===== src/rtl/mult_div_unit.sv =====
// Iterative HI/LO multiply/divide unit for the MIPS execute stage.
// MULT/MULTU use shift-add, DIV/DIVU use restoring division; both retire one
// bit per cycle, so every operation takes the same fixed latency.  Signed ops
// run on operand magnitudes and the signs are applied on the final write.
module mult_div_unit #(
   parameter int WIDTH = 32,
   parameter int CNT_W = 5
) (
   input  logic             clk,
   input  logic             reset,
   input  logic             start,
   input  logic [1:0]       op,
   input  logic [WIDTH-1:0] rs_val,
   input  logic [WIDTH-1:0] rt_val,
   input  logic             mthi,
   input  logic             mtlo,
   input  logic [WIDTH-1:0] wdata,
   output logic             busy,
   output logic             done,
   output logic [WIDTH-1:0] hi,
   output logic [WIDTH-1:0] lo
);

   typedef enum logic [1:0] {S_IDLE, S_RUN, S_DONE} state_e;

   localparam logic [CNT_W-1:0] LAST_CNT = CNT_W'(WIDTH - 1);

   state_e             state_q, state_d;
   logic [CNT_W-1:0]   cnt_q, cnt_d;
   logic [2*WIDTH-1:0] acc_q, acc_d;      // {partial hi, shifting operand}
   logic [WIDTH-1:0]   opnd_q, opnd_d;    // multiplicand or divisor magnitude
   logic [WIDTH-1:0]   rs_q, rs_d;        // raw dividend, for divide-by-zero
   logic               is_div_q, is_div_d;
   logic               neg_res_q, neg_res_d;  // negate product / quotient
   logic               neg_rem_q, neg_rem_d;  // negate remainder
   logic               dz_q, dz_d;            // divide by zero
   logic [WIDTH-1:0]   hi_q, hi_d;
   logic [WIDTH-1:0]   lo_q, lo_d;

   // Operand magnitudes for the op being launched (op[0]=0 means signed).
   logic             op_signed, rs_neg, rt_neg;
   logic [WIDTH-1:0] rs_mag, rt_mag;

   // One iteration of each algorithm, plus the sign-corrected final results.
   logic [WIDTH:0]     mul_sum;
   logic [2*WIDTH-1:0] mul_next;
   logic [WIDTH:0]     div_rem_sh;
   logic               div_ge;
   logic [WIDTH-1:0]   div_diff;
   logic [2*WIDTH-1:0] div_next;
   logic [2*WIDTH-1:0] acc_step;
   logic [2*WIDTH-1:0] prod_fix;
   logic [WIDTH-1:0]   quo_fix, rem_fix;

   // Launch-time operand preparation; |0x80000000| wraps to unsigned 2^31.
   always_comb begin
      op_signed = ~op[0];
      rs_neg    = op_signed & rs_val[WIDTH-1];
      rt_neg    = op_signed & rt_val[WIDTH-1];
      rs_mag    = rs_neg ? (~rs_val + 1'b1) : rs_val;
      rt_mag    = rt_neg ? (~rt_val + 1'b1) : rt_val;
   end

   // Datapath step: shift-add multiply and restoring divide, one bit each.
   always_comb begin
      mul_sum    = {1'b0, acc_q[2*WIDTH-1:WIDTH]} +
                   (acc_q[0] ? {1'b0, opnd_q} : {(WIDTH+1){1'b0}});
      mul_next   = {mul_sum, acc_q[WIDTH-1:1]};

      div_rem_sh = acc_q[2*WIDTH-1:WIDTH-1];
      div_ge     = div_rem_sh >= {1'b0, opnd_q};
      div_diff   = div_rem_sh[WIDTH-1:0] - opnd_q;
      div_next   = {(div_ge ? div_diff : div_rem_sh[WIDTH-1:0]),
                    acc_q[WIDTH-2:0], div_ge};

      acc_step   = is_div_q ? div_next : mul_next;

      prod_fix   = neg_res_q ? (~acc_step + 1'b1) : acc_step;
      quo_fix    = neg_res_q ? (~acc_step[WIDTH-1:0] + 1'b1)
                             : acc_step[WIDTH-1:0];
      rem_fix    = neg_rem_q ? (~acc_step[2*WIDTH-1:WIDTH] + 1'b1)
                             : acc_step[2*WIDTH-1:WIDTH];
   end

   // Next-state logic: launch, iterate, final write and HI/LO moves.
   always_comb begin
      // NOTE: every _d gets a default first so no path leaves a latch behind.
      state_d   = state_q;
      cnt_d     = cnt_q;
      acc_d     = acc_q;
      opnd_d    = opnd_q;
      rs_d      = rs_q;
      is_div_d  = is_div_q;
      neg_res_d = neg_res_q;
      neg_rem_d = neg_rem_q;
      dz_d      = dz_q;
      hi_d      = hi_q;
      lo_d      = lo_q;

      unique case (state_q)
         S_RUN: begin
            acc_d = acc_step;
            cnt_d = cnt_q + 1'b1;
            if (cnt_q == LAST_CNT) begin
               state_d = S_DONE;
               if (!is_div_q) begin
                  hi_d = prod_fix[2*WIDTH-1:WIDTH];
                  lo_d = prod_fix[WIDTH-1:0];
               end else if (dz_q) begin
                  hi_d = rs_q;
                  lo_d = {WIDTH{1'b1}};
               end else begin
                  hi_d = rem_fix;
                  lo_d = quo_fix;
               end
            end
         end
         default: begin  // S_IDLE, S_DONE: not busy
            if (start) begin
               // start wins over any mthi/mtlo in the same cycle
               state_d   = S_RUN;
               cnt_d     = '0;
               is_div_d  = op[1];
               neg_res_d = rs_neg ^ rt_neg;
               neg_rem_d = rs_neg;
               dz_d      = op[1] & (rt_val == '0);
               rs_d      = rs_val;
               acc_d     = op[1] ? {{WIDTH{1'b0}}, rs_mag} : {{WIDTH{1'b0}}, rt_mag};
               opnd_d    = op[1] ? rt_mag : rs_mag;
            end else begin
               state_d = S_IDLE;
               if (mthi) hi_d = wdata;
               if (mtlo) lo_d = wdata;
            end
         end
      endcase
   end

   // State and datapath registers; async reset abandons any operation.
   always_ff @(posedge clk or negedge reset) begin
      if (!reset) begin
         state_q   <= S_IDLE;
         cnt_q     <= '0;
         acc_q     <= '0;
         opnd_q    <= '0;
         rs_q      <= '0;
         is_div_q  <= 1'b0;
         neg_res_q <= 1'b0;
         neg_rem_q <= 1'b0;
         dz_q      <= 1'b0;
         hi_q      <= '0;
         lo_q      <= '0;
      end else begin
         // NOTE: non-blocking so every register samples pre-edge values.
         state_q   <= state_d;
         cnt_q     <= cnt_d;
         acc_q     <= acc_d;
         opnd_q    <= opnd_d;
         rs_q      <= rs_d;
         is_div_q  <= is_div_d;
         neg_res_q <= neg_res_d;
         neg_rem_q <= neg_rem_d;
         dz_q      <= dz_d;
         hi_q      <= hi_d;
         lo_q      <= lo_d;
      end
   end

   assign busy = (state_q == S_RUN);
   assign done = (state_q == S_DONE);
   assign hi   = hi_q;
   assign lo   = lo_q;

endmodule


===== config.mk =====
export PLATFORM = ihp-sg13g2
export DESIGN_NAME = mult_div_unit
export DESIGN_NICKNAME = d
export VERILOG_FILES = /design/src/rtl/mult_div_unit.sv
export SDC_FILE = /design/constraint.sdc
export NUM_CORES = 1
export LEC_CHECK = 0
export BUFFER_PORTS_ARGS = -buffer_cell sg13g2_buf_2
export CAP_MARGIN = 40
export CORE_MARGIN = 35
export CORE_UTILIZATION = 55
export DETAILED_ROUTE_END_ITERATION = 8
export GPL_TIMING_DRIVEN = 0
export PLACE_DENSITY_LB_ADDON = 0.2
export SYNTH_ARGS = -nofsm -noshare
export SYNTH_HDL_FRONTEND = slang
export SYNTH_SLANG_ARGS = --single-unit

===== constraint.sdc =====
create_clock -name clk -period 6.88 [get_ports clk]
set_input_delay 0.344 -clock clk [delete_from_list [all_inputs] [get_ports clk]]
set_output_delay 0.344 -clock clk [all_outputs]
set_load 0.01 [all_outputs]

== Word level (Yosys, flattened, before mapping) ==
Cells that the tools add are included.
W data, S select, Z words.

* Register bits: 203

* Add/subtract/negate cells: 8
* $lt $le $gt $ge: 1
* Equality and inequality tests: 5
* Mux-type cells: 29
* Bitwise gates (word level): 11
* Reductions and logical operators: 7

{| class="wikitable"
|+ Operators by type and width
! kind !! number
|-
| $mux W32 || 20
|-
| $mux W64 || 4
|-
| $add A32 B1 Y32 const B || 4
|-
| $not A32 Y32 || 4
|-
| $add A64 B1 Y64 const B || 1
|-
| $not A64 Y64 || 1
|-
| $add A32 B32 Y33 || 1
|-
| $ge A33 B32 Y1 || 1
|-
| $logic_not A32 Y1 || 1
|-
| $sub A32 B32 Y32 || 1
|-
| $mux W5 || 2
|-
| $reduce_and A3 Y1 || 2
|-
| $reduce_bool A2 Y1 || 3
|-
| $add A5 B1 Y5 const B || 1
|-
| $eq A5 B5 Y1 const B || 1
|-
| $mux W2 || 2
|-
| $ne A2 B1 Y1 const B || 2
|-
| $and A1 B1 Y1 || 3
|-
| $eq A2 B1 Y1 const B || 1
|-
| $eq A2 B2 Y1 const B || 1
|-
| $not A1 Y1 || 2
|-
| $reduce_and A2 Y1 || 1
|-
| $mux W1 || 1
|-
| $xor A1 B1 Y1 || 1
|}

== Depth between registers and ports, before layout ==
Gate-level depths: netlist of the first run.

* Word-level depth: 10
* Mapped depth: 27
* Gate-level depth less buffers: 16

== Least setup slack after synthesis of the first run ==
OpenSTA, ideal clock, no wires.

* Path kind: register -> register
* From: register opnd_q[9]
* To: register hi_q[30] (netlist: hi[30])
* Setup time: 0.138 ns
* Arrival: 3.159 ns
* Slack: 3.583 ns
* Stages on the path, launching flop included: 26
* Buffers on the path: 9
* Cell sequence: dfrbpq_1 -> buf_2 -> xor2_1 -> nor4_2 -> and3_1 -> buf_2 -> o21ai_1 -> buf_4 -> a221oi_1 -> buf_4 -> a22oi_1 -> buf_4 -> buf_16 -> buf_16 -> a221oi_1 -> mux2_2 -> nor4_2 -> and4_1 -> buf_8 -> nand4_1 -> nor4_2 -> buf_8 -> nand4_1 -> nand4_1 -> nand3b_1 -> a221oi_1

* Longest elaborated chain between the ends: 10
* Elaborated cells on any way between the ends: 16
* Classes of those cells: 4 x add/sub; 1 x order compare; 9 x mux; 2 x bitwise

{| class="wikitable"
|+ Ends and longest elaborated chain
! item !! RTL line !! text
|-
| start, declared || 31 || <nowiki>logic [WIDTH-1:0] opnd_q, opnd_d;</nowiki>
|-
| start signal, assigned || 158 || <nowiki>opnd_q <= opnd_d;</nowiki>
|-
| $mux W32 (tied with other cells) || 67 || <nowiki>(acc_q[0] ? {1'b0, opnd_q} : {(WIDTH+1){1'b0}});</nowiki>
|-
| $add A32 B32 Y33 or $mux W32 (tied branches) || 66, 73 ||
|-
| $mux W64 (*) || 76 || <nowiki>acc_step = is_div_q ? div_next : mul_next;</nowiki>
|-
| $not A32 Y32 || 81 || <nowiki>rem_fix = neg_rem_q ? (~acc_step[2*WIDTH-1:WIDTH] + 1'b1)</nowiki>
|-
| $add A32 B1 Y32 || 81 ||
|-
| $mux W32 || 81 ||
|-
| $mux W32 || 109 || <nowiki>end else if (dz_q) begin</nowiki>
|-
| $mux W32 (*) || 106 || <nowiki>if (!is_div_q) begin</nowiki>
|-
| $mux W32 (*) || 104 || <nowiki>if (cnt_q == LAST_CNT) begin</nowiki>
|-
| $mux W32 (*) || 100 || <nowiki>unique case (state_q)</nowiki>
|-
| end signal, assigned || 164 || <nowiki>hi_q <= hi_d;</nowiki>
|-
| end, declared || 37 || <nowiki>logic [WIDTH-1:0] hi_q, hi_d;</nowiki>
|}

Mark *: on every way between the ends. The rest lies on a longest branch, timed or not. The select of a mux whose other input is x is not followed.
A chain may end at the register's enable or synchronous reset.

== Worst setup path in the final report of the first run ==
* From: register acc_q[0]
* To: register hi_q[11] (netlist: hi[11])

* Longest elaborated chain between the ends: 10
* Elaborated cells on any way between the ends: 13
* Classes of those cells: 3 x add/sub; 8 x mux; 2 x bitwise

{| class="wikitable"
|+ Ends and longest elaborated chain
! item !! RTL line !! text
|-
| start, declared || 30 || <nowiki>logic [2*WIDTH-1:0] acc_q, acc_d;</nowiki>
|-
| start signal, assigned || 144 || <nowiki>acc_q <= '0;</nowiki>
|-
| start signal, assigned || 157 || <nowiki>acc_q <= acc_d;</nowiki>
|-
| $mux W32 || 67 ||
|-
| $add A32 B32 Y33 || 66 || <nowiki>mul_sum = {1'b0, acc_q[2*WIDTH-1:WIDTH]} +</nowiki>
|-
| $mux W64 (*) || 76 ||
|-
| $not A32 Y32 || 81 ||
|-
| $add A32 B1 Y32 || 81 ||
|-
| $mux W32 || 81 ||
|-
| $mux W32 || 109 ||
|-
| $mux W32 (*) || 106 ||
|-
| $mux W32 (*) || 104 ||
|-
| $mux W32 (*) || 100 ||
|}

Marks and branches as above.

==> flow_summary.yaml, run 1 <==
critical_path:
  cpPeakStageDelay_ps: 350
  critical_path_peak_fanout: 8
  critical_path.endpoint_type: "flip-flop"
  worst_setup_path_endpoint: "hi[11]$_DFFE_PN0P_"
  timing_worst_setup_path_type: "reg -> reg"
  worst_path_max_delay_cell: "sg13g2_buf_1"
  r2r-end: "hi[11]$_DFFE_PN0P_"
  worst_ep_arrival_time_ps: 6350
  crit_required_ps: 7070
  critPathBufInv: 18
  worst_r2r_startpoint: "acc_q[0]$_DFFE_PN0P_"
  cpLargestDelayFamily: "buffers and inverters"
  timing.critical_path.from: "acc_q[0]$_DFFE_PN0P_"
  levels_on_crit_path: 30
  regToRegSetupSlack_ps: 730
  critical-path-top-cell-by-count: "sg13g2_buf_1"
  worst-r2r-cell-count: 30
  crit_path_start_kind: "flip-flop"
power_and_ir_drop:
  p_per_area_nw_per_um2: 258
  total_leakage_power_nw: 1720
  total_power_mw: 10.7
  ir_drop_mv: 11.2
clocking:
  clock_slew_seen_by_the_registers_of_the_worst_setup_and_hold_paths_ps: 30
  htreeDepth: 2
  hold_buffers: 0
  cts_made_buffers: 31
  cts-resized-gates: 0
  cts_tree: "built"
  cts_root_buffer: "sg13g2_buf_8"
  max-clock-path-buffers: 3
  postCtsSetupRepairBufs: 0
  clk-insertion-delay-late_ps: 330
  clock_sinks: 203
placement:
  routabilityCongestion: 0.611
  place_hpwl_um: 108000
  portBuffers: 149
yosys:
  synth_top_cell_by_area: "sg13g2_dfrbpq_1"
  post_synth_instance_area_um2: 37000
  dominantRegCellSynth: "sg13g2_dfrbpq_1"
  yosys-top-cells-area: "sg13g2_dfrbpq_1 (27%), sg13g2_o21ai_1 (7.1%), sg13g2_mux2_1 (6.9%)"
  ys_seq_elements: 203
  yosysUniqueCellTypes: 37
  main_combinational_cell_family_by_area_after_synthesis: "simple AND/OR/NAND/NOR gates"
  synth-simple-area-share: 0.275
  synth.yosys.warnings: 1
  syn_avg_cell_area_um2: 12.7
  post-synth-top-area-fraction: 0.269
  synth_top_cells_by_count: "sg13g2_buf_1 (303), sg13g2_nand2_1 (290), sg13g2_o21ai_1 (288)"
  synth_xor_xnor_area_share: 0.0855
  yosys.cell_count.top_type: "sg13g2_buf_1"
  synthesis.instances: 2923
  yosysSeqAreaShare: 0.269
  synth.area.mux_share: 0.0692
  mappedNetlistNets: 3026
  fraction_of_the_mapped_netlist_area_in_compound_gates: 0.200
cells_and_area:
  area.growth.synth_to_final_pct: 12.0
  antennaDiodeCount: 0
  finish.net_count: 3438
  final_layout_size_suffix_gt1_frac: 0.0830
die:
  fp.dieArea_um2: 108000
  die_h_um: 329
  placementRows: 67
  n_tap_cell: 0
  io_pins: 169
  core_um2: 65600
  initial_core_util: 0.564
  die-width_um: 329
routing:
  metal4RoutedLength_um: 17400
  drtPass1Iterations: 5
  antenna_violating_nets_post_route: 0
  num_vias: 24600
  metal3RoutedLength_um: 56000
  vias_per_cell: 7.38
  routedLengthmetal2_um: 53200
  detail_route.iter0.violations: 2388
  routed_wirelength_um: 129000
  avgRoutedWirePerCell_um: 38.5
  drc: 0
hold_path:
  min_path_type: "in -> reg"
timing:
  timing.clock.skew_ps: 19.2
  measured_slew_at_the_worst_slew_check_pin_ps: 666
  fmaxAchievable_mhz: 163
  report.final.hold_viol_count: 0
  timing.setup.tns_ps: 0
  finalCriticalPeriod_ps: 6150
  drv_fanout: 0
  rsz0062_at_grt: "false"
  slew_limit_headroom: 0.735
  final-setup-viol-count: 0
  final_max_slew_viol_count: 0
  layout_worst_path_cycle_share: 0.894
global_routing:
  grt_max_degree: 9
  antenna_found_initial: 0
  overflow: 0
  global_route_wire_length_before_repair_um: 181000
  first_global_vias: 22700
  groute.usage.overall: 0.149
flow_run:
  drv.max_cap_violation_count: 0
outcome:
  run_status: "finished, final reports clean"
## where the power goes
group	internal, mW	switching [mW]	total, mW
clock	0.662	0.400	1.06
combinational	2.70	4.35	7.05
sequential	2.41	0.173	2.58
total	5.76	4.93	10.7
## layout by cell type, fill, tap and decap left out, types with 9 or more instances in the layout
cell type        count
sg13g2_buf_16       32
sg13g2_or3_1        25
sg13g2_and2_1       61
sg13g2_a21o_1       83
sg13g2_o21ai_1     288
sg13g2_nand2b_1     52
sg13g2_xnor2_1     144
sg13g2_mux2_1      140
sg13g2_nor3_1       92
sg13g2_a221oi_1     81
sg13g2_nand3b_1     15
sg13g2_and4_1       12
sg13g2_nor2_1      222
sg13g2_or4_1        19
sg13g2_dfrbpq_1    203
sg13g2_a22oi_1      32
sg13g2_nand3_1     118
sg13g2_buf_1       533
sg13g2_and3_1       29
sg13g2_nand2_1     290
sg13g2_or2_1        38
sg13g2_a21oi_1     240
sg13g2_xor2_1       74
sg13g2_nor2b_1      66
sg13g2_buf_8         9
sg13g2_buf_2       201
sg13g2_nand4_1      59
sg13g2_buf_4        16
sg13g2_nor4_1       36
sg13g2_inv_1       107
## sequential cells by signal (all words and copies together), names as in the netlist
name / flops
acc_q: 64
cnt_q: 5
dz_q: 1
hi: 32
is_div_q: 1
lo: 32
neg_rem_q: 1
neg_res_q: 1
opnd_q: 32
rs_q: 32
state_q: 2
## final cells by class
class | instances | area [µm²]
sequential | 203 | 9940
inverter | 111 | 611
multi-input combinational | 2231 | 23300
buffer | 378 | 3130
timing repair buffer | 379 | 3020
clock buffer | 34 | 1430
fill | 3610 | 24200
## routing by layer
metal	share of wire	GRT usage	up-vias
Metal4	0.13	0.0353	133
Metal5	0.016	0.00625	-
Metal2	0.41	0.330	11500
Metal3	0.44	0.237	1941
Metal1	-	-	11000
## metrics by stage
step	area [µm²]	utilization	hold WS (ps)	worst slack (ps)	std cells
after global routing	41400	0.631	201	705	3336
after global placement	38300	0.584	273	2330	3072
final	41400	0.631	227	728	3336
after CTS	41400	0.631	205	971	3336
after floorplan	37000	-	260	3580	2923
after detailed placement	40000	0.610	276	971	3302
## worst min path at each step
| stage | slack (ps) | depth (start not counted) | to | from |
|---|---|---|---|---|
| after global routing | 200 | 2 | rs_q[8]$_DFFE_PN0P_ | rs_val[8] |
| after CTS | 210 | 2 | rs_q[8]$_DFFE_PN0P_ | rs_val[8] |
| final | 230 | 2 | rs_q[8]$_DFFE_PN0P_ | rs_val[8] |
| after detailed placement | 280 | 2 | rs_q[28]$_DFFE_PN0P_ | rs_q[28]$_DFFE_PN0P_ |
| after global placement | 270 | 2 | rs_q[16]$_DFFE_PN0P_ | rs_q[16]$_DFFE_PN0P_ |
| after floorplan | 260 | 2 | rs_q[16]$_DFFE_PN0P_ | rs_q[16]$_DFFE_PN0P_ |
## cell families (layout without fill, tap and decap cells)
group                  Yosys count  in the layout
flip-flops                     203            203
AND/OR/NAND/NOR               1145           1145
XOR/XNOR                       218            218
buffers and inverters          489            902
AO/OA/AOI/OAI                  727            727
multiplexers                   141            141
Power figures use the tool's default switching activity.
==> inputs of run 2 (changes only) <==
--- a/config.mk
+++ b/config.mk
@@ -5,12 +5,14 @@
 export SDC_FILE = /design/constraint.sdc
 export NUM_CORES = 1
 export LEC_CHECK = 0
-export BUFFER_PORTS_ARGS = -buffer_cell sg13g2_buf_2
 export CAP_MARGIN = 40
 export CORE_MARGIN = 35
 export CORE_UTILIZATION = 55
+export CTS_BUF_LIST = sg13g2_buf_16
 export DETAILED_ROUTE_END_ITERATION = 8
+export DONT_BUFFER_PORTS = 1
 export GPL_TIMING_DRIVEN = 0
+export MAX_ROUTING_LAYER = Metal4
 export PLACE_DENSITY_LB_ADDON = 0.2
 export SYNTH_ARGS = -nofsm -noshare
 export SYNTH_HDL_FRONTEND = slang
==> flow_summary.yaml, run 2 (same netlist as run 1, synthesis figures left out) <==
timing:
  slew_limit_headroom: 0.719
  rsz0062_at_grt: "false"
  timing.setup.tns_ps: 0
  final.hold.worst_slack_ps: 212
  layout_worst_path_cycle_share: 0.904
  final_max_slew_viol_count: 0
  fmaxAchievable_mhz: 161
  drv_fanout: 0
  timing.clock.skew_ps: 13.3
  final-setup-viol-count: 0
  finalCriticalPeriod_ps: 6220
  report.final.hold_viol_count: 0
  measured_slew_at_the_worst_slew_check_pin_ps: 705
global_routing:
  grt_max_degree: 204
  groute.usage.overall: 0.203
  overflow: 0
  global_route_wire_length_before_repair_um: 180000
  antenna_found_initial: 0
  first_global_vias: 22000
placement:
  detailed_place.area_um2: 38400
  place_hpwl_um: 106000
  placed_cells: 3118
  portBuffers: 0
  routabilityCongestion: 0.738
clocking:
  cts-resized-gates: 0
  clk-insertion-delay-late_ps: 260
  htreeDepth: 2
  hold_buffers: 0
  clock_sinks: 203
  max-clock-path-buffers: 3
  postCtsSetupRepairBufs: 0
  cts_root_buffer: "sg13g2_buf_16"
  cts_made_buffers: 31
  clock_slew_seen_by_the_registers_of_the_worst_setup_and_hold_paths_ps: 30
  cts_tree: "built"
critical_path:
  worst_ep_arrival_time_ps: 6360
  worst_path_max_delay_cell: "sg13g2_buf_1"
  worst_r2r_startpoint: "acc_q[0]$_DFFE_PN0P_"
  crit_path_start_kind: "flip-flop"
  timing_worst_setup_path_type: "reg -> reg"
  worst-r2r-cell-count: 29
  regToRegSetupSlack_ps: 660
  critical-path-top-cell-by-count: "sg13g2_buf_1"
  cpPeakStageDelay_ps: 340
  critical_path.endpoint_type: "flip-flop"
  r2r-end: "hi[1]$_DFFE_PN0P_"
  crit_required_ps: 7020
  critical_path_peak_fanout: 8
die:
  die-width_um: 329
  die_h_um: 329
  placementRows: 67
  fp.dieArea_um2: 108000
  initial_core_util: 0.564
  core_um2: 65600
  n_tap_cell: 0
  io_pins: 169
routing:
  drtPass1Iterations: 5
  routed_wirelength_um: 128000
  metal3RoutedLength_um: 58800
  metal4RoutedLength_um: 15000
  vias_per_cell: 7.66
  routedLengthmetal2_um: 53700
  drc: 0
  avgRoutedWirePerCell_um: 40.5
  num_vias: 24100
  detail_route.iter0.violations: 2152
  antenna_violating_nets_post_route: 0
flow_run:
  drv.max_cap_violation_count: 0
cells_and_area:
  final_layout_size_suffix_gt1_frac: 0.0406
  final.fill_count: 3657
  area.growth.synth_to_final_pct: 7.92
  finalNonFillerCells: 3153
  mostFrequentLayoutCell: "sg13g2_buf_1"
  largest_register_ffs: 64
  mostFrequentLayoutCells: "sg13g2_buf_1 (498), sg13g2_nand2_1 (290), sg13g2_o21ai_1 (288)"
  design_area_um2: 39900
  finish.net_count: 3254
  registers.top_by_ff_count: "acc_q"
  antennaDiodeCount: 0
outcome:
  run_status: "finished, final reports clean"
hold_path:
  min_path_type: "in -> async"
## run 2: cell type report
type | count | area (µm²) | area share
multi-input combinational | 2231 | 23300 | 0.584
sequential | 203 | 9940 | 0.249
buffer | 378 | 3130 | 0.0785
clock buffer | 33 | 1500 | 0.0375
timing repair buffer | 195 | 1420 | 0.0355
inverter | 111 | 611 | 0.0153
clock inverter | 2 | 16.3 | 0.000409
## run 2: stage by stage
step / worst slack (ps) / utilization
6_report: 663 / 0.608
5_1_grt: 588 / 0.608
4_1_cts: 974 / 0.608
3_5_place_dp: 978 / 0.585
3_3_place_gp: 2290 / 0.564
2_1_floorplan: 3580 / -
## run 2: critical path: cells and delay by family (launching register included)
family          cells  cell delay, ps
buf+inv            18            4120
compound gates      4             760
simple gates        4             500
xor+xnor            2             370
flops               1             190
mux                 1             130
## run 2: worst max-delay path by stage
stage | from | to
floorplan | opnd_q[9]$_DFFE_PN0P_ | hi[30]$_DFFE_PN0P_
global placement | acc_q[0]$_DFFE_PN0P_ | hi[19]$_DFFE_PN0P_
detailed placement | acc_q[0]$_DFFE_PN0P_ | hi[1]$_DFFE_PN0P_
CTS | acc_q[0]$_DFFE_PN0P_ | hi[11]$_DFFE_PN0P_
global route | acc_q[0]$_DFFE_PN0P_ | hi[11]$_DFFE_PN0P_
finish | acc_q[0]$_DFFE_PN0P_ | hi[1]$_DFFE_PN0P_
## run 2: layer usage
metal	track usage	vias up	part of all wire
Metal3	0.245	1907	0.46
Metal5	-	-	0
Metal1	-	10700	-
Metal4	0.0136	0	0.12
Metal2	0.341	11600	0.42
Power of run 2 is left out: the tool's default activity adds up to more than one toggle a clock period on the data nets, which glitch-free logic cannot reach.
